<file path="src/rtl/mem_stage_pkg.sv">
// Shared memory-op encodings for the execute/memory boundary and the
// legality rule for a memory access given its type and address offset.
package mem_stage_pkg;

   localparam int DWIDTH       = 32;
   localparam int REG_ADDR_W   = 5;
   localparam int MEM_OP_LEN   = 2;
   localparam int MEM_TYPE_LEN = 3;

   localparam logic [MEM_OP_LEN-1:0] MEM_NONE  = 2'd0;
   localparam logic [MEM_OP_LEN-1:0] MEM_LOAD  = 2'd1;
   localparam logic [MEM_OP_LEN-1:0] MEM_STORE = 2'd2;

   localparam logic [MEM_TYPE_LEN-1:0] MEM_B  = 3'b000;
   localparam logic [MEM_TYPE_LEN-1:0] MEM_H  = 3'b001;
   localparam logic [MEM_TYPE_LEN-1:0] MEM_W  = 3'b010;
   localparam logic [MEM_TYPE_LEN-1:0] MEM_BU = 3'b100;
   localparam logic [MEM_TYPE_LEN-1:0] MEM_HU = 3'b101;

   // Illegal type encodings (and unsigned stores) are reported as misaligned.
   function automatic logic mem_misaligned(input logic [MEM_OP_LEN-1:0]   op,
                                           input logic [MEM_TYPE_LEN-1:0] mtype,
                                           input logic [1:0]              off);
      logic bad;
      bad = 1'b1;
      case (mtype)
         MEM_B:  bad = 1'b0;
         MEM_H:  bad = off[0];
         MEM_W:  bad = (off != 2'b00);
         MEM_BU: bad = (op == MEM_STORE);
         MEM_HU: bad = (op == MEM_STORE) || off[0];
         default: bad = 1'b1;
      endcase
      return bad;
   endfunction

endpackage

</file>
<file path="src/rtl/mem_stage_load_align.sv">
// Extracts the addressed byte/half/word from a loaded memory word and
// sign- or zero-extends it according to the load type.
module lsu_load_align
   import mem_stage_pkg::*;
#(
   parameter int XLEN = DWIDTH
) (
   input  logic [XLEN-1:0]         rdata_i,
   input  logic [1:0]              off_i,
   input  logic [MEM_TYPE_LEN-1:0] type_i,
   output logic [XLEN-1:0]         data_o
);

   logic [XLEN-1:0] shifted;

   assign shifted = rdata_i >> {off_i, 3'b000};

   always_comb begin
      data_o = shifted;
      case (type_i)
         MEM_B:  data_o = {{(XLEN-8){shifted[7]}}, shifted[7:0]};
         MEM_H:  data_o = {{(XLEN-16){shifted[15]}}, shifted[15:0]};
         MEM_BU: data_o = {{(XLEN-8){1'b0}}, shifted[7:0]};
         MEM_HU: data_o = {{(XLEN-16){1'b0}}, shifted[15:0]};
         default: data_o = shifted;
      endcase
   end

endmodule

</file>
<file path="src/rtl/mem_stage.sv">
// Memory stage: ALU pass-through writeback or a single outstanding
// load/store on a req/gnt/rvalid data port, with one registered wb record.
module mem_stage
   import mem_stage_pkg::*;
#(
   parameter int XLEN = DWIDTH,
   parameter int RA_W = REG_ADDR_W
) (
   input  logic                    clk,
   input  logic                    rst_n,
   input  logic                    ex_valid,
   output logic                    ex_ready,
   input  logic [MEM_OP_LEN-1:0]   ex_mem_op,
   input  logic [MEM_TYPE_LEN-1:0] ex_mem_type,
   input  logic [XLEN-1:0]         ex_alu_out,
   input  logic [XLEN-1:0]         ex_store_data,
   input  logic [RA_W-1:0]         ex_rd,
   output logic                    dmem_req,
   output logic                    dmem_we,
   output logic [3:0]              dmem_be,
   output logic [XLEN-1:0]         dmem_addr,
   output logic [XLEN-1:0]         dmem_wdata,
   input  logic                    dmem_gnt,
   input  logic                    dmem_rvalid,
   input  logic [XLEN-1:0]         dmem_rdata,
   output logic                    wb_valid,
   output logic                    wb_we,
   output logic [RA_W-1:0]         wb_rd,
   output logic [XLEN-1:0]         wb_data,
   output logic                    lsu_misaligned
);

   typedef enum logic [1:0] {S_IDLE, S_REQ, S_WAIT} state_e;

   state_e                  state_q, state_d;
   logic                    store_q;
   logic [MEM_TYPE_LEN-1:0] type_q;
   logic [XLEN-1:0]         addr_q;
   logic [XLEN-1:0]         sdata_q;
   logic [RA_W-1:0]         rd_q;

   logic                    wb_valid_q, wb_valid_d;
   logic                    wb_we_q, wb_we_d;
   logic [RA_W-1:0]         wb_rd_q, wb_rd_d;
   logic [XLEN-1:0]         wb_data_q, wb_data_d;
   logic                    misal_q, misal_d;

   logic                    accept;
   logic                    is_mem;
   logic                    in_req;
   logic [3:0]              be_c;
   logic [XLEN-1:0]         wdata_c;
   logic [XLEN-1:0]         load_data;

   assign ex_ready = (state_q == S_IDLE);
   assign accept   = ex_valid && ex_ready;
   assign is_mem   = (ex_mem_op == MEM_LOAD) || (ex_mem_op == MEM_STORE);

   // Transaction operands are only meaningful while the FSM is busy, so
   // they carry no reset; every externally visible use is gated by state.
   always_ff @(posedge clk) begin
      if (accept) begin
         store_q <= (ex_mem_op == MEM_STORE);
         type_q  <= ex_mem_type;
         addr_q  <= ex_alu_out;
         sdata_q <= ex_store_data;
         rd_q    <= ex_rd;
      end
   end

   always_comb begin
      be_c    = 4'b1111;
      wdata_c = sdata_q;
      case (type_q)
         MEM_B, MEM_BU: begin
            be_c    = 4'b0001 << addr_q[1:0];
            wdata_c = {4{sdata_q[7:0]}};
         end
         MEM_H, MEM_HU: begin
            be_c    = 4'b0011 << addr_q[1:0];
            wdata_c = {2{sdata_q[15:0]}};
         end
         default: begin
            be_c    = 4'b1111;
            wdata_c = sdata_q;
         end
      endcase
   end

   assign in_req     = (state_q == S_REQ);
   assign dmem_req   = in_req;
   assign dmem_we    = in_req && store_q;
   assign dmem_be    = in_req ? be_c : 4'b0000;
   assign dmem_addr  = in_req ? {addr_q[XLEN-1:2], 2'b00} : '0;
   assign dmem_wdata = in_req ? wdata_c : '0;

   lsu_load_align #(.XLEN(XLEN)) u_load_align (
      .rdata_i (dmem_rdata),
      .off_i   (addr_q[1:0]),
      .type_i  (type_q),
      .data_o  (load_data)
   );

   always_comb begin
      state_d    = state_q;
      wb_valid_d = 1'b0;
      wb_we_d    = 1'b0;
      wb_rd_d    = '0;
      wb_data_d  = '0;
      misal_d    = 1'b0;
      case (state_q)
         S_IDLE: begin
            if (ex_valid) begin
               if (!is_mem) begin
                  wb_valid_d = 1'b1;
                  wb_we_d    = (ex_rd != '0);
                  wb_rd_d    = ex_rd;
                  wb_data_d  = ex_alu_out;
               end else if (mem_misaligned(ex_mem_op, ex_mem_type, ex_alu_out[1:0])) begin
                  misal_d = 1'b1;
               end else begin
                  state_d = S_REQ;
               end
            end
         end
         S_REQ: begin
            if (dmem_gnt) begin
               if (store_q) begin
                  state_d    = S_IDLE;
                  wb_valid_d = 1'b1;
                  wb_rd_d    = rd_q;
               end else begin
                  state_d = S_WAIT;
               end
            end
         end
         S_WAIT: begin
            if (dmem_rvalid) begin
               state_d    = S_IDLE;
               wb_valid_d = 1'b1;
               wb_we_d    = (rd_q != '0);
               wb_rd_d    = rd_q;
               wb_data_d  = load_data;
            end
         end
         default: state_d = S_IDLE;
      endcase
   end

   always_ff @(posedge clk or negedge rst_n) begin
      if (!rst_n) begin
         state_q    <= S_IDLE;
         wb_valid_q <= 1'b0;
         wb_we_q    <= 1'b0;
         wb_rd_q    <= '0;
         wb_data_q  <= '0;
         misal_q    <= 1'b0;
      end else begin
         state_q    <= state_d;
         wb_valid_q <= wb_valid_d;
         wb_we_q    <= wb_we_d;
         wb_rd_q    <= wb_rd_d;
         wb_data_q  <= wb_data_d;
         misal_q    <= misal_d;
      end
   end

   assign wb_valid       = wb_valid_q;
   assign wb_we          = wb_we_q;
   assign wb_rd          = wb_rd_q;
   assign wb_data        = wb_data_q;
   assign lsu_misaligned = misal_q;

endmodule

</file>
<file path="config.mk">
export PLATFORM = asap7
export DESIGN_NAME = mem_stage
export DESIGN_NICKNAME = d
export VERILOG_FILES = /design/src/rtl/mem_stage_pkg.sv /design/src/rtl/mem_stage_load_align.sv /design/src/rtl/mem_stage.sv
export SDC_FILE = /design/constraint.sdc
export NUM_CORES = 1
export LEC_CHECK = 0
export CAP_MARGIN = 10
export CELL_PAD_IN_SITES_DETAIL_PLACEMENT = 0
export CELL_PAD_IN_SITES_GLOBAL_PLACEMENT = 1
export CORE_MARGIN = 0.75
export CORE_UTILIZATION = 35
export CORNER = BC
export DETAILED_ROUTE_END_ITERATION = 10
export DONT_BUFFER_PORTS = 1
export PLACE_DENSITY = 0.66
export SLEW_MARGIN = 25
export SYNTH_ARGS = -nofsm -noshare
export SYNTH_HDL_FRONTEND = slang
export SYNTH_HIERARCHICAL = 1
export SYNTH_MINIMUM_KEEP_SIZE = 0
export SYNTH_SLANG_ARGS = --single-unit
</file>
<file path="constraint.sdc">
# times in ps, capacitances in fF
create_clock -name clk -period 500 [get_ports clk]
set_clock_uncertainty 20 [all_clocks]
set_input_delay 50 -clock clk [delete_from_list [all_inputs] [get_ports clk]]
set_output_delay 50 -clock clk [all_outputs]
set_load 5 [all_outputs]
</file>
<file path="asap7_excerpts/config.mk">
# From asap7/config.mk (excerpt)
# A value set with ?= is a default, which the design's own settings replace.
export DONT_USE_CELLS          = *x1p*_ASAP7* *xp*_ASAP7*
export DONT_USE_CELLS          += SDF* ICG*
export IO_PLACER_H             ?= M4
export IO_PLACER_V             ?= M5
export PLACE_DENSITY ?= 0.60
export MIN_ROUTING_LAYER       ?= M2
export MIN_CLK_ROUTING_LAYER   ?= M4
export MAX_ROUTING_LAYER       ?= M7
</file>
<file path="asap7_excerpts/tech.lef">
# From asap7/lef/asap7_tech_1x_201209.lef (excerpt)
LAYER M2
  TYPE ROUTING ;
  DIRECTION HORIZONTAL ;
  WIDTH 0.018 ;
  PITCH 0.045 0.036 ;
END M2
LAYER M3
  TYPE ROUTING ;
  DIRECTION VERTICAL ;
  PITCH 0.036 ;
  WIDTH 0.018 ;
END M3
LAYER M4
  TYPE ROUTING ;
  DIRECTION HORIZONTAL ;
  PITCH 0.048 ;
  WIDTH 0.024 ;
END M4
LAYER M5
  TYPE ROUTING ;
  DIRECTION VERTICAL ;
  PITCH 0.048 ;
  WIDTH 0.024 ;
END M5
LAYER M6
  TYPE ROUTING ;
  DIRECTION HORIZONTAL ;
  PITCH 0.064 ;
  WIDTH 0.032 ;
END M6
LAYER M7
  TYPE ROUTING ;
  DIRECTION VERTICAL ;
  PITCH 0.064 ;
  WIDTH 0.032 ;
  TYPE ROUTING ;
  DIRECTION VERTICAL ;
END M7
# From asap7/lef/asap7sc7p5t_28_R_1x_220121a.lef (excerpt)
SITE asap7sc7p5t
  CLASS CORE ;
  SIZE 0.054 BY 0.270 ;
END asap7sc7p5t
</file>
<file path="asap7_excerpts/setRC.tcl">
# From asap7/setRC.tcl (excerpt)
# Resistance in kohm and capacitance in fF, per um of wire. Final timing uses extracted values instead.
set_layer_rc -layer M2 -resistance 4.62311E-02 -capacitance 1.84542E-01
set_layer_rc -layer M3 -resistance 3.63251E-02 -capacitance 1.53955E-01
set_layer_rc -layer M4 -resistance 2.03083E-02 -capacitance 1.89434E-01
set_layer_rc -layer M5 -resistance 1.93005E-02 -capacitance 1.71593E-01
set_layer_rc -layer M6 -resistance 1.18619E-02 -capacitance 1.76146E-01
set_layer_rc -layer M7 -resistance 1.25311E-02 -capacitance 1.47030E-01
set_wire_rc -signal -resistance 3.23151E-02 -capacitance 1.73323E-01
set_wire_rc -clock -resistance 5.13971E-02 -capacitance 1.44549E-01
</file>
<file path="asap7_excerpts/cells.lib">
/* Excerpt of the cell library that the flow read, with its values unchanged. Cells: for some kinds
   of gate, the type with the most total area after synthesis of run 1. It also covers part of the
   worst setup path after layout of run 1. Some of that path's arcs have their delay table, in full.
   All files have the units and conditions of the first. Other cells, attributes and tables are
   omitted. */
/* asap7/lib/NLDM/asap7sc7p5t_AO_RVT_FF_nldm_211120.lib.gz */
library (asap7sc7p5t_AO_RVT_FF_nldm_211120) {
  delay_model : table_lookup;
  capacitive_load_unit (1,ff);
  leakage_power_unit : "1pW";
  time_unit : "1ps";
  voltage_unit : "1V";
  input_threshold_pct_fall : 50;
  input_threshold_pct_rise : 50;
  nom_temperature : 0;
  nom_voltage : 0.77;
  output_threshold_pct_fall : 50;
  output_threshold_pct_rise : 50;
  slew_lower_threshold_pct_fall : 10;
  slew_lower_threshold_pct_rise : 10;
  slew_upper_threshold_pct_fall : 90;
  slew_upper_threshold_pct_rise : 90;
  operating_conditions (PVT_0P77V_0C) {
    process : 1;
    temperature : 0;
    voltage : 0.77;
  }
  cell (AO21x1_ASAP7_75t_R) {
    area : 0.08748;
    leakage_power () {
      value : 82.0151;
    }
    pin (Y) {
      direction : output;
      function : "(A1 * A2) + (B)";
    }
    pin (A1) {
      direction : input;
      capacitance : 0.620008;
      rise_capacitance : 0.620008;
      fall_capacitance : 0.611597;
    }
    pin (A2) {
      direction : input;
      capacitance : 0.634173;
      rise_capacitance : 0.634173;
      fall_capacitance : 0.634001;
    }
    pin (B) {
      direction : input;
      capacitance : 0.634463;
      rise_capacitance : 0.626818;
      fall_capacitance : 0.634463;
    }
  }
}
/* asap7/lib/NLDM/asap7sc7p5t_INVBUF_RVT_FF_nldm_220122.lib.gz */
library (asap7sc7p5t_INVBUF_RVT_FF_nldm_211120) {
  lu_table_template (delay_template_7x7_x1) {
    variable_1 : input_net_transition;
    variable_2 : total_output_net_capacitance;
  }
  cell (INVx2_ASAP7_75t_R) {
    area : 0.05832;
    pin (Y) {
      direction : output;
      function : "!A";
      timing () {
        related_pin : "A";
        timing_sense : negative_unate;
        timing_type : combinational;
        cell_rise (delay_template_7x7_x1) {
          index_1 ("5, 10, 20, 40, 80, 160, 320");
          index_2 ("1.44, 2.88, 5.76, 11.52, 23.04, 46.08, 92.16");
          values ( \
            "4.89116, 6.83512, 10.7036, 18.2808, 33.4802, 63.7118, 124.294", \
            "6.27745, 8.52927, 12.3304, 19.9639, 35.1223, 65.3697, 125.889", \
            "8.25895, 11.2629, 15.8389, 23.4689, 38.5453, 68.7406, 129.233", \
            "10.978, 14.9511, 21.1601, 30.3434, 45.7047, 75.9444, 136.188", \
            "14.7425, 20.1642, 28.4331, 40.8575, 59.4439, 89.9515, 150.031", \
            "20.3441, 27.3995, 38.5863, 55.3843, 80.322, 117.479, 178.268", \
            "28.7247, 38.2065, 52.6754, 75.2637, 109.333, 159.068, 234.122" \
          );
        }
      }
    }
    pin (A) {
      direction : input;
      capacitance : 1.32045;
      rise_capacitance : 1.31949;
      fall_capacitance : 1.32045;
    }
  }
}
/* asap7/lib/NLDM/asap7sc7p5t_SIMPLE_RVT_FF_nldm_211120.lib.gz */
library (asap7sc7p5t_SIMPLE_RVT_FF_nldm_250407) {
  cell (AND2x2_ASAP7_75t_R) {
    area : 0.08748;
    cell_leakage_power : 91.3895;
    leakage_power () {
      value : 91.3895;
    }
    pin (Y) {
      direction : output;
      function : "(A * B)";
    }
    pin (A) {
      direction : input;
      capacitance : 0.565527;
      rise_capacitance : 0.565527;
      fall_capacitance : 0.554236;
    }
    pin (B) {
      direction : input;
      capacitance : 0.577011;
      rise_capacitance : 0.576139;
      fall_capacitance : 0.577011;
    }
  }
  cell (NOR2x1_ASAP7_75t_R) {
    area : 0.08748;
    cell_leakage_power : 45.8729;
    leakage_power () {
      value : 45.8729;
    }
    pin (Y) {
      direction : output;
      function : "(!A * !B)";
    }
    pin (A) {
      direction : input;
      capacitance : 1.08944;
      rise_capacitance : 1.05275;
      fall_capacitance : 1.08944;
    }
    pin (B) {
      direction : input;
      capacitance : 1.10419;
      rise_capacitance : 1.10419;
      fall_capacitance : 1.10223;
    }
  }
}
/* asap7/lib/NLDM/asap7sc7p5t_SEQ_RVT_FF_nldm_220123.lib */
library (asap7sc7p5t_SEQ_RVT_FF_nldm_220123) {
  lu_table_template (delay_template_7x7) {
    variable_1 : input_net_transition;
    variable_2 : total_output_net_capacitance;
  }
  cell (DFFHQNx1_ASAP7_75t_R) {
    area : 0.2916;
    leakage_power () {
      value : 150.698;
    }
    pin (QN) {
      direction : output;
      function : "IQN";
      timing () {
        related_pin : "CLK";
        timing_sense : non_unate;
        timing_type : rising_edge;
        cell_rise (delay_template_7x7) {
          index_1 ("5, 10, 20, 40, 80, 160, 320");
          index_2 ("0.72, 1.44, 2.88, 5.76, 11.52, 23.04, 46.08");
          values ( \
            "33.7549, 37.0862, 42.5329, 51.6495, 67.6078, 98.0141, 158.312", \
            "35.3278, 38.6193, 44.0722, 53.2093, 69.1807, 99.5755, 159.863", \
            "37.8917, 41.225, 46.6707, 55.7888, 71.7458, 102.15, 162.447", \
            "41.5975, 44.9369, 50.3807, 59.4977, 75.4545, 105.863, 166.15", \
            "46.4214, 49.7606, 55.2055, 64.3239, 80.2705, 110.691, 170.977", \
            "52.6827, 56.0193, 61.4665, 70.5944, 86.5556, 116.977, 177.287", \
            "60.1412, 63.481, 68.9239, 78.0464, 94.0076, 124.42, 184.711" \
          );
        }
      }
    }
    pin (CLK) {
      direction : input;
      capacitance : 0.52201;
      rise_capacitance : 0.517449;
      fall_capacitance : 0.52201;
    }
    pin (D) {
      direction : input;
      capacitance : 0.62135;
      rise_capacitance : 0.62135;
      fall_capacitance : 0.619256;
    }
    ff (IQN,IQNN) {
      clocked_on : "CLK";
      next_state : "!D";
    }
  }
}
</file>
### Cells and area after synthesis of run 1, for the excerpt's cell types

Cells by type
* DFFHQNx1: number 73, area 21.287 um^2
* AO21x1: number 122, area 10.673 um^2
* NOR2x1: number 84, area 7.348 um^2
* AND2x2: number 52, area 4.549 um^2
* INVx2: number 4, area 0.233 um^2
* other types (28): number 323, area 41.611 um^2
* total: number 658, area 85.701 um^2

### Cell delays on the worst setup path of the routed design of run 1

Loads are pin plus wire capacitance. Wire resistance can move a delay away from a plain table lookup.

* kind: flip-flop to flip-flop
* launch clock arrival: 63.6 ps

Arc by arc
* DFFHQNx1: arc CLK to QN, edge in and out rise to rise, wire delay to the input 0.0 ps, input slew 11.6 ps, load capacitance 3.83 fF, arc delay 47.4 ps, arrival at the output 111.0 ps
* INVx1: arc A to Y, edge in and out rise to fall, wire delay to the input 0.2 ps, input slew 32.0 ps, load capacitance 20.09 fF, arc delay 54.4 ps, arrival at the output 165.7 ps
* INVx2: arc A to Y, edge in and out fall to rise, wire delay to the input 4.0 ps, input slew 111.7 ps, load capacitance 20.95 fF, arc delay 62.3 ps, arrival at the output 231.9 ps
* AOI211x1: arc C to Y, edge in and out rise to fall, wire delay to the input 3.0 ps, input slew 92.1 ps, load capacitance 2.37 fF, arc delay 25.0 ps, arrival at the output 259.9 ps
* AOI211x1: arc B to Y, edge in and out fall to rise, wire delay to the input 0.2 ps, input slew 44.6 ps, load capacitance 17.29 fF, arc delay 78.5 ps, arrival at the output 338.6 ps
* AO221x2: arc C to Y, edge in and out rise to rise, wire delay to the input 5.7 ps, input slew 166.2 ps, load capacitance 0.79 fF, arc delay 38.6 ps, arrival at the output 382.8 ps
* AO32x1: arc A1 to Y, edge in and out rise to rise, wire delay to the input 0.1 ps, input slew 10.8 ps, load capacitance 0.66 fF, arc delay 17.8 ps, arrival at the output 400.7 ps
* BUFx2: arc A to Y, edge in and out rise to rise, wire delay to the input 0.1 ps, input slew 11.8 ps, load capacitance 0.74 fF, arc delay 13.7 ps, arrival at the output 414.5 ps

* data arrival time: 414.6 ps
* required time: 527.9 ps
* setup slack: 113.3 ps

==> results of run 1 <==
[repair_timing]
action / CTS / global route
setup buffers: 0 / 0
hold endpoints to repair: 157 / 89
hold buffers: 160 / 122
[stage by stage]
step	cell area [sq um]	setup slack, ps	power [mW]	instances	utilization
2_1_floorplan	87.5	261	0.785	700	-
3_3_place_gp	86.8	143	0.802	762	0.361
3_5_place_dp	86.8	136	0.807	762	0.361
4_1_cts	104	119	1.29	954	0.434
5_1_grt	114	97.4	1.36	1077	0.473
6_report	114	113	1.32	1077	0.473
[state kept, by name, summed over array words and instances, names as in the netlist]
| register | count |
|---|---|
| addr_q | 32 |
| sdata_q | 32 |
| wb_data | 32 |
| rd_q | 5 |
| wb_rd | 5 |
| type_q | 3 |
| state_q | 2 |
| lsu_misaligned | 1 |
| store_q | 1 |
| wb_valid | 1 |
| wb_we | 1 |
[layout make-up]
class	count	area, sq um	area share
multi-input cells	417	41.0	0.362
repair buffers	285	21.1	0.185
clock buffers	20	4.32	0.0380
tie cells	44	1.92	0.0170
clock inverters	12	1.55	0.0136
flip-flops and latches	115	37.2	0.328
well taps	114	3.32	0.0293
inverters	70	3.12	0.0275
[metal layers]
layer  wire length, microns  global-route usage
M5                      205              0.0576
M2                      873               0.194
M4                      243              0.0470
M7                        0                   0
M6                        0                   0
M3                     1150               0.173
[logic make-up (layout without fill, tap and decap cells)]
group           after synthesis  in the layout
compound gates              220            220
simple gates                196            196
buf+inv                     124            387
flops                       115            115
other cells                   2             44
xor+xnor                      1              1
[tightest hold or removal path: cells and delay by family]
kind	cells	cell delay [ps]
AO/OA/AOI/OAI	1	14
buffers and inverters	3	35
[synth_stat cells (all sizes together) (6+ instances only)]
| cell | instances |
|---|---|
| AO21 | 122 |
| NOR2 | 85 |
| DFFHQN | 73 |
| INV | 70 |
| BUF | 54 |
| AND2 | 53 |
| DFFASRHQN | 42 |
| AO32 | 35 |
| OA211 | 24 |
| AND3 | 23 |
| NAND2 | 20 |
| AO221 | 17 |
| OR2 | 11 |
| AOI211 | 10 |
| AO22 | 6 |
[path summary, 6_finish.rpt]
kind	start	end	slack, ps
worst max register to register	addr_q[0]$_DFFE_PP_	wb_data[20]$_DFF_PN0_	113
worst min-delay path	ex_store_data[13]	sdata_q[13]$_DFFE_PP_	3
worst min register to register	store_q$_DFFE_PP_	state_q[1]$_DFFE_PN0P_	22
min in group asynchronous	rst_n	wb_rd[0]$_DFF_PN0_	3
max in group asynchronous	rst_n	wb_data[10]$_DFF_PN0_	417
worst max-delay path	addr_q[0]$_DFFE_PP_	wb_data[20]$_DFF_PN0_	113
[where the power goes]
group,leakage [nW],total [mW],internal (mW),switching [mW]
clock,5.04,0.440,0.261,0.178
combinational,39.8,0.443,0.208,0.236
sequential,15.7,0.440,0.392,0.0482
total,60.6,1.32,0.861,0.462
==> flow_metrics.env, run 1 <==
export IMPL_status="completed"
export IMPL_cts_sinks=115
export IMPL_clock_fmax_mhz=2590
export IMPL_die_area_sq_um=294
export IMPL_n_fill_cell=1233
export IMPL_synth_simple_area_share=0.203
export IMPL_dr_pass1_iters=4
export IMPL_setup_tns_ps=0
export IMPL_initial_utilization=0.357
export IMPL_synth_seq_cells=115
export IMPL_routed_via_density=6.88
export IMPL_rows=57
export IMPL_synth_area_per_cell_sq_um=0.130
export IMPL_cts_root_buffer="BUFx4"
export IMPL_fin_crit_ps=387
export IMPL_mostFrequentLayoutCells="BUFx2 (283), AO21x1 (122), NOR2x1 (84)"
export IMPL_endpoint_kind="flip-flop"
export IMPL_final_common_cell="BUFx2"
export IMPL_cp_num_buf_inv=3
export IMPL_peakVddDrop_mv=3.53
export IMPL_slowest_stage="AOI211x1"
export IMPL_drtIter0Drc=171
export IMPL_cts_buffers=17
export IMPL_path_cells="INVx1 -> INVx2 -> AOI211x1 -> AOI211x1 -> AO221x2 -> AO32x1 -> BUFx2"
export IMPL_worst_setup_path_start_kind="flip-flop"
export IMPL_syn2layout_area_growth_pct=32.5
export IMPL_worstPathArrival_ps=415
export IMPL_synth_top_area_frac=0.248
export IMPL_syn_inst=658
export IMPL_drt_total_wl_microns=2470
export IMPL_grt_pass1_vias=6591
export IMPL_clockBufferDepth=2
export IMPL_synth_xor_area_frac=0.00187
export IMPL_cts_tree="done"
export IMPL_cp_data_required_time_ps=528
export IMPL_power_density_mw_per_mm2=11700
export IMPL_tightest_slew_ps=215
export IMPL_cts_resized=0
export IMPL_whs_path_depth=4
export IMPL_fin_hold_ws_ps=3.01
export IMPL_place_gp_congestion=0.583
export IMPL_max_cap_violations=0
export IMPL_clkSlewWorstSetupHoldPaths_ps=13
export IMPL_drc=0
export IMPL_syn_area_sq_um=85.7
export IMPL_p_leak_nw=60.6
export IMPL_post_route_period_util=0.773
export IMPL_grt_ovfl_total=0
export IMPL_crit_fanout=27
export IMPL_crit_path_frequent_cell="AOI211x1"
export IMPL_yosys_most_used_dff="DFFHQNx1"
export IMPL_grt_setup_unrepaired="no"
export IMPL_synth_top_cell_by_area="DFFHQNx1"
export IMPL_hp_class="in2reg"
export IMPL_track_usage=0.0950
export IMPL_fp_dieW_microns=17.1
export IMPL_synth_compound_area_share=0.273
export IMPL_max_slew_margin=0.329
export IMPL_hold_violations=0
export IMPL_insertion_delay_ps=64
export IMPL_ant_nets=0
export IMPL_critPathTopFamily="compound AO/OA/AOI/OAI gates"
export IMPL_vias=7406
export IMPL_num_nets_final=1061
export IMPL_timing_worst_setup_path_type="reg2reg"
export IMPL_ys_types=33
export IMPL_critical_path_max_stage_delay_ps=79
export IMPL_synth_comb_area_leader="compound AO/OA/AOI/OAI gates"
export IMPL_synthArstFlopShare=0.365
export IMPL_yosysSeqAreaShare=0.434
export IMPL_ys_warn_count=33
export IMPL_synthAdderAreaFrac=0
export IMPL_h_tree_depth=4
export IMPL_insertedDiodeCount=0
export IMPL_setup_viol=0
export IMPL_dp_hpwl_microns=1600
export IMPL_synth_area_leaders="DFFHQNx1 (25%), DFFASRHQNx1 (19%), AO21x1 (12%)"
export IMPL_wire_per_inst_microns=2.29
export IMPL_grt_max_degree=104
export IMPL_grt_pass1_wl_microns=3520
export IMPL_reg2regPathDepth=7
export IMPL_core_sq_um=240
export IMPL_slew_violations=0
export IMPL_die_h_microns=17.1
export IMPL_portBuffers=0
export IMPL_pin_count=222
export IMPL_post_route_cells_drive_above_1_share=0.433
export IMPL_worst_path_stages=7
No activity file was read; power rests on OpenSTA's default activity.
==> inputs of run 2 (changes only) <==
- clock period: 500 -> 390 ps (I/O delays scaled with it)
==> run 2 against run 1 <==
  * Register-to-register slack worse by 42 ps
  * Sequential power up 28%
  * Count of clock-buffer cells in the layout up 1
  * Design area up 4.3%
  * Largest cell class unchanged
==> flow_metrics.env, run 2 (same netlist as run 1, synthesis figures left out) <==
export IMPL_final_common_cell="BUFx2"
export IMPL_max_cap_violations=0
export IMPL_wl_m3_microns=1130
export IMPL_slew_violations=0
export IMPL_status="completed"
export IMPL_grt_setup_unrepaired="no"
export IMPL_worstPathArrival_ps=278
export IMPL_dr_wl_m4_microns=219
export IMPL_max_slew_margin=0.343
export IMPL_drtIter0Drc=184
export IMPL_fin_hold_ws_ps=0.121
export IMPL_grt_max_degree=86
export IMPL_ant_nets=0
export IMPL_post_route_cells_drive_above_1_share=0.469
export IMPL_grt_ovfl_total=0
export IMPL_worst_setup_path_start_kind="flip-flop"
export IMPL_grt_pass1_wl_microns=3460
export IMPL_cts_tree="done"
export IMPL_cts_root_buffer="BUFx4"
export IMPL_fp_dieW_microns=17.1
export IMPL_initial_utilization=0.357
export IMPL_die_h_microns=17.1
export IMPL_tightest_slew_ps=210
export IMPL_hp_class="in2async"
export IMPL_hold_violations=0
export IMPL_core_sq_um=240
export IMPL_drt_m2_wl_microns=897
export IMPL_insertion_delay_ps=60
export IMPL_pin_count=222
export IMPL_crit_fanout=41
export IMPL_h_tree_depth=4
export IMPL_worst_r2r_setup_slack_ps=71
export IMPL_place_gp_congestion=0.560
export IMPL_vias=7600
export IMPL_cts_sinks=115
export IMPL_dp_hpwl_microns=1600
export IMPL_setup_tns_ps=0
export IMPL_endpoint_kind="output port"
export IMPL_post_route_util=0.493
export IMPL_power_mw=1.76
export IMPL_clock_fmax_mhz=2960
export IMPL_timing_worst_setup_path_type="reg2out"
export IMPL_mostFrequentLayoutCells="BUFx2 (343), AO21x1 (122), NOR2x1 (84)"
export IMPL_fin_crit_ps=337
export IMPL_power_density_mw_per_mm2=14900
export IMPL_syn2layout_area_growth_pct=38.2
export IMPL_drt_total_wl_microns=2450
export IMPL_clockBufferDepth=2
export IMPL_cp_data_required_time_ps=331
export IMPL_post_route_period_util=0.865
export IMPL_cts_buffers=17
export IMPL_postCtsSetupBuffers=0
export IMPL_num_nets_final=1127
export IMPL_track_usage=0.0932
export IMPL_peakVddDrop_mv=3.87
export IMPL_drc=0
export IMPL_setup_viol=0
export IMPL_grt_pass1_vias=6639
export IMPL_rows=57
export IMPL_dr_pass1_iters=4
export IMPL_insertedDiodeCount=0
export IMPL_routed_via_density=6.65
export IMPL_cts_resized=0
export IMPL_portBuffers=0
export IMPL_n_fill_cell=1255
export IMPL_clkSlewWorstSetupHoldPaths_ps=12
export IMPL_p_leak_nw=63.8
export IMPL_die_area_sq_um=294
export IMPL_wire_per_inst_microns=2.14
-- run 2: changes by cell type in the layout (fill, tap and decap cells not counted), sizes merged --
cell,before,now
BUF,305,372
CKINVDC,2,1
-- run 2: area by class of cell --
type	count	area (sq um)	area share
tie cells	44	1.92	0.0163
inverters	70	3.12	0.0264
clock inverters	11	1.24	0.0105
repair buffers	351	25.8	0.218
well taps	114	3.32	0.0281
flip-flops and latches	115	37.2	0.314
clock buffers	21	4.78	0.0404
multi-input cells	417	41.0	0.347
-- run 2: path summary, 6_finish.rpt --
path / startpoint / end / cells after the start
hold reg to reg: rd_q[2]$_DFFE_PP_ / rd_q[2]$_DFFE_PP_ / 2
hold / removal: rst_n / wb_data[26]$_DFF_PN0_ / 4
max in group asynchronous: rst_n / wb_data[27]$_DFF_PN0_ / 5
min in group clk: dmem_rdata[9] / wb_data[1]$_DFF_PN0_ / 4
setup / recovery: state_q[1]$_DFFE_PN0P_ / dmem_addr[11] / 3
setup reg to reg: state_q[1]$_DFFE_PN0P_ / addr_q[15]$_DFFE_PP_ / 5
-- run 2: routing by layer --
metal	share of wire	up-vias	track usage
M7	0	-	0
M6	0	0	0
M5	0.079	0	0.0606
M4	0.090	161	0.0396
M3	0.46	503	0.169
M2	0.37	4007	0.195
M1	-	2929	-
-- run 2: where the power goes --
group / internal, mW / leakage (nW) / switching [mW] / total [mW]
clock: 0.369 / 5.45 / 0.224 / 0.593
sequential: 0.503 / 15.7 / 0.0620 / 0.565
combinational: 0.290 / 42.6 / 0.313 / 0.603
-- run 2: what timing repair did --
item	CTS	global route
setup endpoints to repair	0	0
hold buffers	161	182
endpoints found under the hold margin	157	95
-- run 2: through the flow --
step | cells | setup WS (ps) | instance area [sq um]
2_1_floorplan | 700 | 151 | 87.5
3_3_place_gp | 768 | 117 | 87.4
3_5_place_dp | 768 | 122 | 87.4
4_1_cts | 961 | 55.9 | 105
5_1_grt | 1143 | 43.0 | 118
6_report | 1143 | 52.7 | 118
-- run 2: worst max-delay path, stage by stage (launching register included) --
cell,delay (ps)
DFFASRHQNx1,74
NAND2x1,22
BUFx3,52
NOR2x1,43
==> inputs of run 3 (changes only) <==
==> constraint.sdc (replaced) <==
# times in ps, capacitances in fF
create_clock -name clk -period 390 [get_ports clk]
set_clock_uncertainty 20 [all_clocks]
set_input_delay 78 -clock clk [delete_from_list [all_inputs] [get_ports clk]]
set_output_delay 78 -clock clk [all_outputs]
set_load 5 [all_outputs]
==> run 3 against run 2 <==
  * Total power fell by 11%
  * Flip-flop and latch count unchanged
  * Clock power is 11% lower
  * Via count fell by 17%
  * Combinational power decreased by 20%
  * Hold slack improved by 1.9 ps
  * Maximum frequency fell by 10%
  * Routed wire length shrank 10%
  * Register-to-register slack gained 16 ps
  * Setup slack worse by 38 ps
  * Critical path type unchanged
==> flow_metrics.env, run 3 (same netlist as run 1, synthesis figures left out) <==
export IMPL_status="completed"
export IMPL_fin_ws_ps=14.7
export IMPL_post_route_cells_drive_above_1_share=0.273
export IMPL_setup_tns_ps=0
export IMPL_post_route_period_util=0.962
export IMPL_ant_nets=0
export IMPL_insertion_delay_ps=62
export IMPL_dr_pass1_iters=3
export IMPL_pin_count=222
export IMPL_core_sq_um=240
export IMPL_wire_per_inst_microns=2.53
export IMPL_cp_data_required_time_ps=292
export IMPL_worstPathArrival_ps=277
export IMPL_num_nets_final=849
export IMPL_rows=57
export IMPL_worst_setup_path_start_kind="flip-flop"
export IMPL_pre_cts_ws_ps=79.6
export IMPL_hold_violations=0
export IMPL_grt_pass1_wl_microns=3290
export IMPL_dr_wl_m4_microns=188
export IMPL_drt_total_wl_microns=2190
export IMPL_tightest_slew_ps=154
export IMPL_slowest_stage="DFFASRHQNx1"
export IMPL_cts_sinks=115
export IMPL_syn2layout_area_growth_pct=13.8
export IMPL_routed_via_density=7.31
export IMPL_clockBufferDepth=2
export IMPL_initial_utilization=0.357
export IMPL_place_gp_congestion=0.558
export IMPL_track_usage=0.0888
export IMPL_cp_num_buf_inv=2
export IMPL_p_leak_nw=50.7
export IMPL_critPathTopFamily="buffers and inverters"
export IMPL_final_cells=865
export IMPL_dp_hpwl_microns=1590
export IMPL_numPlacedInstances=768
export IMPL_final_common_cell="AO21x1"
export IMPL_path_cells="INVx2 -> NAND2x1 -> BUFx3 -> NOR2x1"
export IMPL_die_h_microns=17.1
export IMPL_power_density_mw_per_mm2=16100
export IMPL_drc=0
export IMPL_cts_buffers=17
export IMPL_portBuffers=0
export IMPL_post_route_util=0.406
export IMPL_drt_m2_wl_microns=875
export IMPL_clock_fmax_mhz=2660
export IMPL_max_cap_violations=0
export IMPL_endpoint_kind="output port"
export IMPL_wl_m3_microns=933
export IMPL_cts_resized=0
export IMPL_critical_path_max_stage_delay_ps=51
export IMPL_clkSlewWorstSetupHoldPaths_ps=11
export IMPL_grt_pass1_vias=6080
export IMPL_setup_viol=0
export IMPL_grt_ovfl_total=0
export IMPL_timing_worst_setup_path_type="reg2out"
export IMPL_slew_violations=0
export IMPL_h_tree_depth=4
export IMPL_insertedDiodeCount=0
export IMPL_grt_max_degree=52
export IMPL_cts_tree="done"
export IMPL_peakVddDrop_mv=3.71
export IMPL_cts_root_buffer="BUFx4"
export IMPL_crit_fanout=41
export IMPL_fin_crit_ps=375
export IMPL_fp_dieW_microns=17.1
export IMPL_grt_setup_unrepaired="no"
export IMPL_max_slew_margin=0.519
export IMPL_drtIter0Drc=149
export IMPL_vias=6323
export IMPL_die_area_sq_um=294
export IMPL_mostFrequentLayoutCells="AO21x1 (122), NOR2x1 (84), DFFHQNx1 (73)"
export IMPL_hp_class="in2reg"
-- run 3: metal layers --
| metal | share of wire | track usage | vias up |
|---|---|---|---|
| M1 | - | - | 2373 |
| M3 | 0.43 | 0.156 | 402 |
| M5 | 0.089 | 0.0533 | 0 |
| M2 | 0.40 | 0.196 | 3397 |
| M6 | 0 | 0 | 0 |
| M7 | 0 | 0 | - |
| M4 | 0.086 | 0.0366 | 151 |
-- run 3: stage by stage --
step                hold WS, ps  total power [mW]  area (sq um)
floorplan                  20.0              1.01          87.5
global placement           21.7              1.03          87.4
detailed placement         22.2              1.04          87.4
CTS                       0.375              1.58          97.4
global route              0.269              1.62          97.5
finish                     2.06              1.57          97.5
-- run 3: final cells by class --
| class | count | area, sq um |
|---|---|---|
| inverter | 70 | 3.12 |
| fill | 1207 | 143 |
| timing repair buffer | 73 | 5.58 |
| clock inverter | 13 | 1.41 |
| tap | 114 | 3.32 |
| sequential | 115 | 37.2 |
| tie | 44 | 1.92 |
| clock buffer | 19 | 3.91 |
| multi-input combinational | 417 | 41.0 |
-- run 3: timing repair --
action                                  CTS  global route
hold buffers                             63             0
hold endpoints to repair                135             0
endpoints found under the setup margin    0            12
setup buffers                             0             2
-- run 3: where the power goes --
group	internal, mW	switching, mW	leakage [nW]
clock network	0.305	0.222	4.67
registers	0.503	0.0598	15.7
logic	0.203	0.280	30.3
-- run 3: worst paths after layout --
path                                        start                      to  slack (ps)  cells past startpoint
max                        state_q[0]$_DFFE_PN0P_           dmem_addr[10]          15                      4
max in group asynchronous                   rst_n   wb_data[11]$_DFF_PN0_         292                      1
max reg2reg                   type_q[1]$_DFFE_PP_   wb_data[20]$_DFF_PN0_          87                      6
min reg2reg                     store_q$_DFFE_PP_  state_q[1]$_DFFE_PN0P_          21                      1
min                                   dmem_rvalid   wb_data[16]$_DFF_PN0_           2                      1
min in group asynchronous                   rst_n      wb_rd[3]$_DFF_PN0_          19                      1
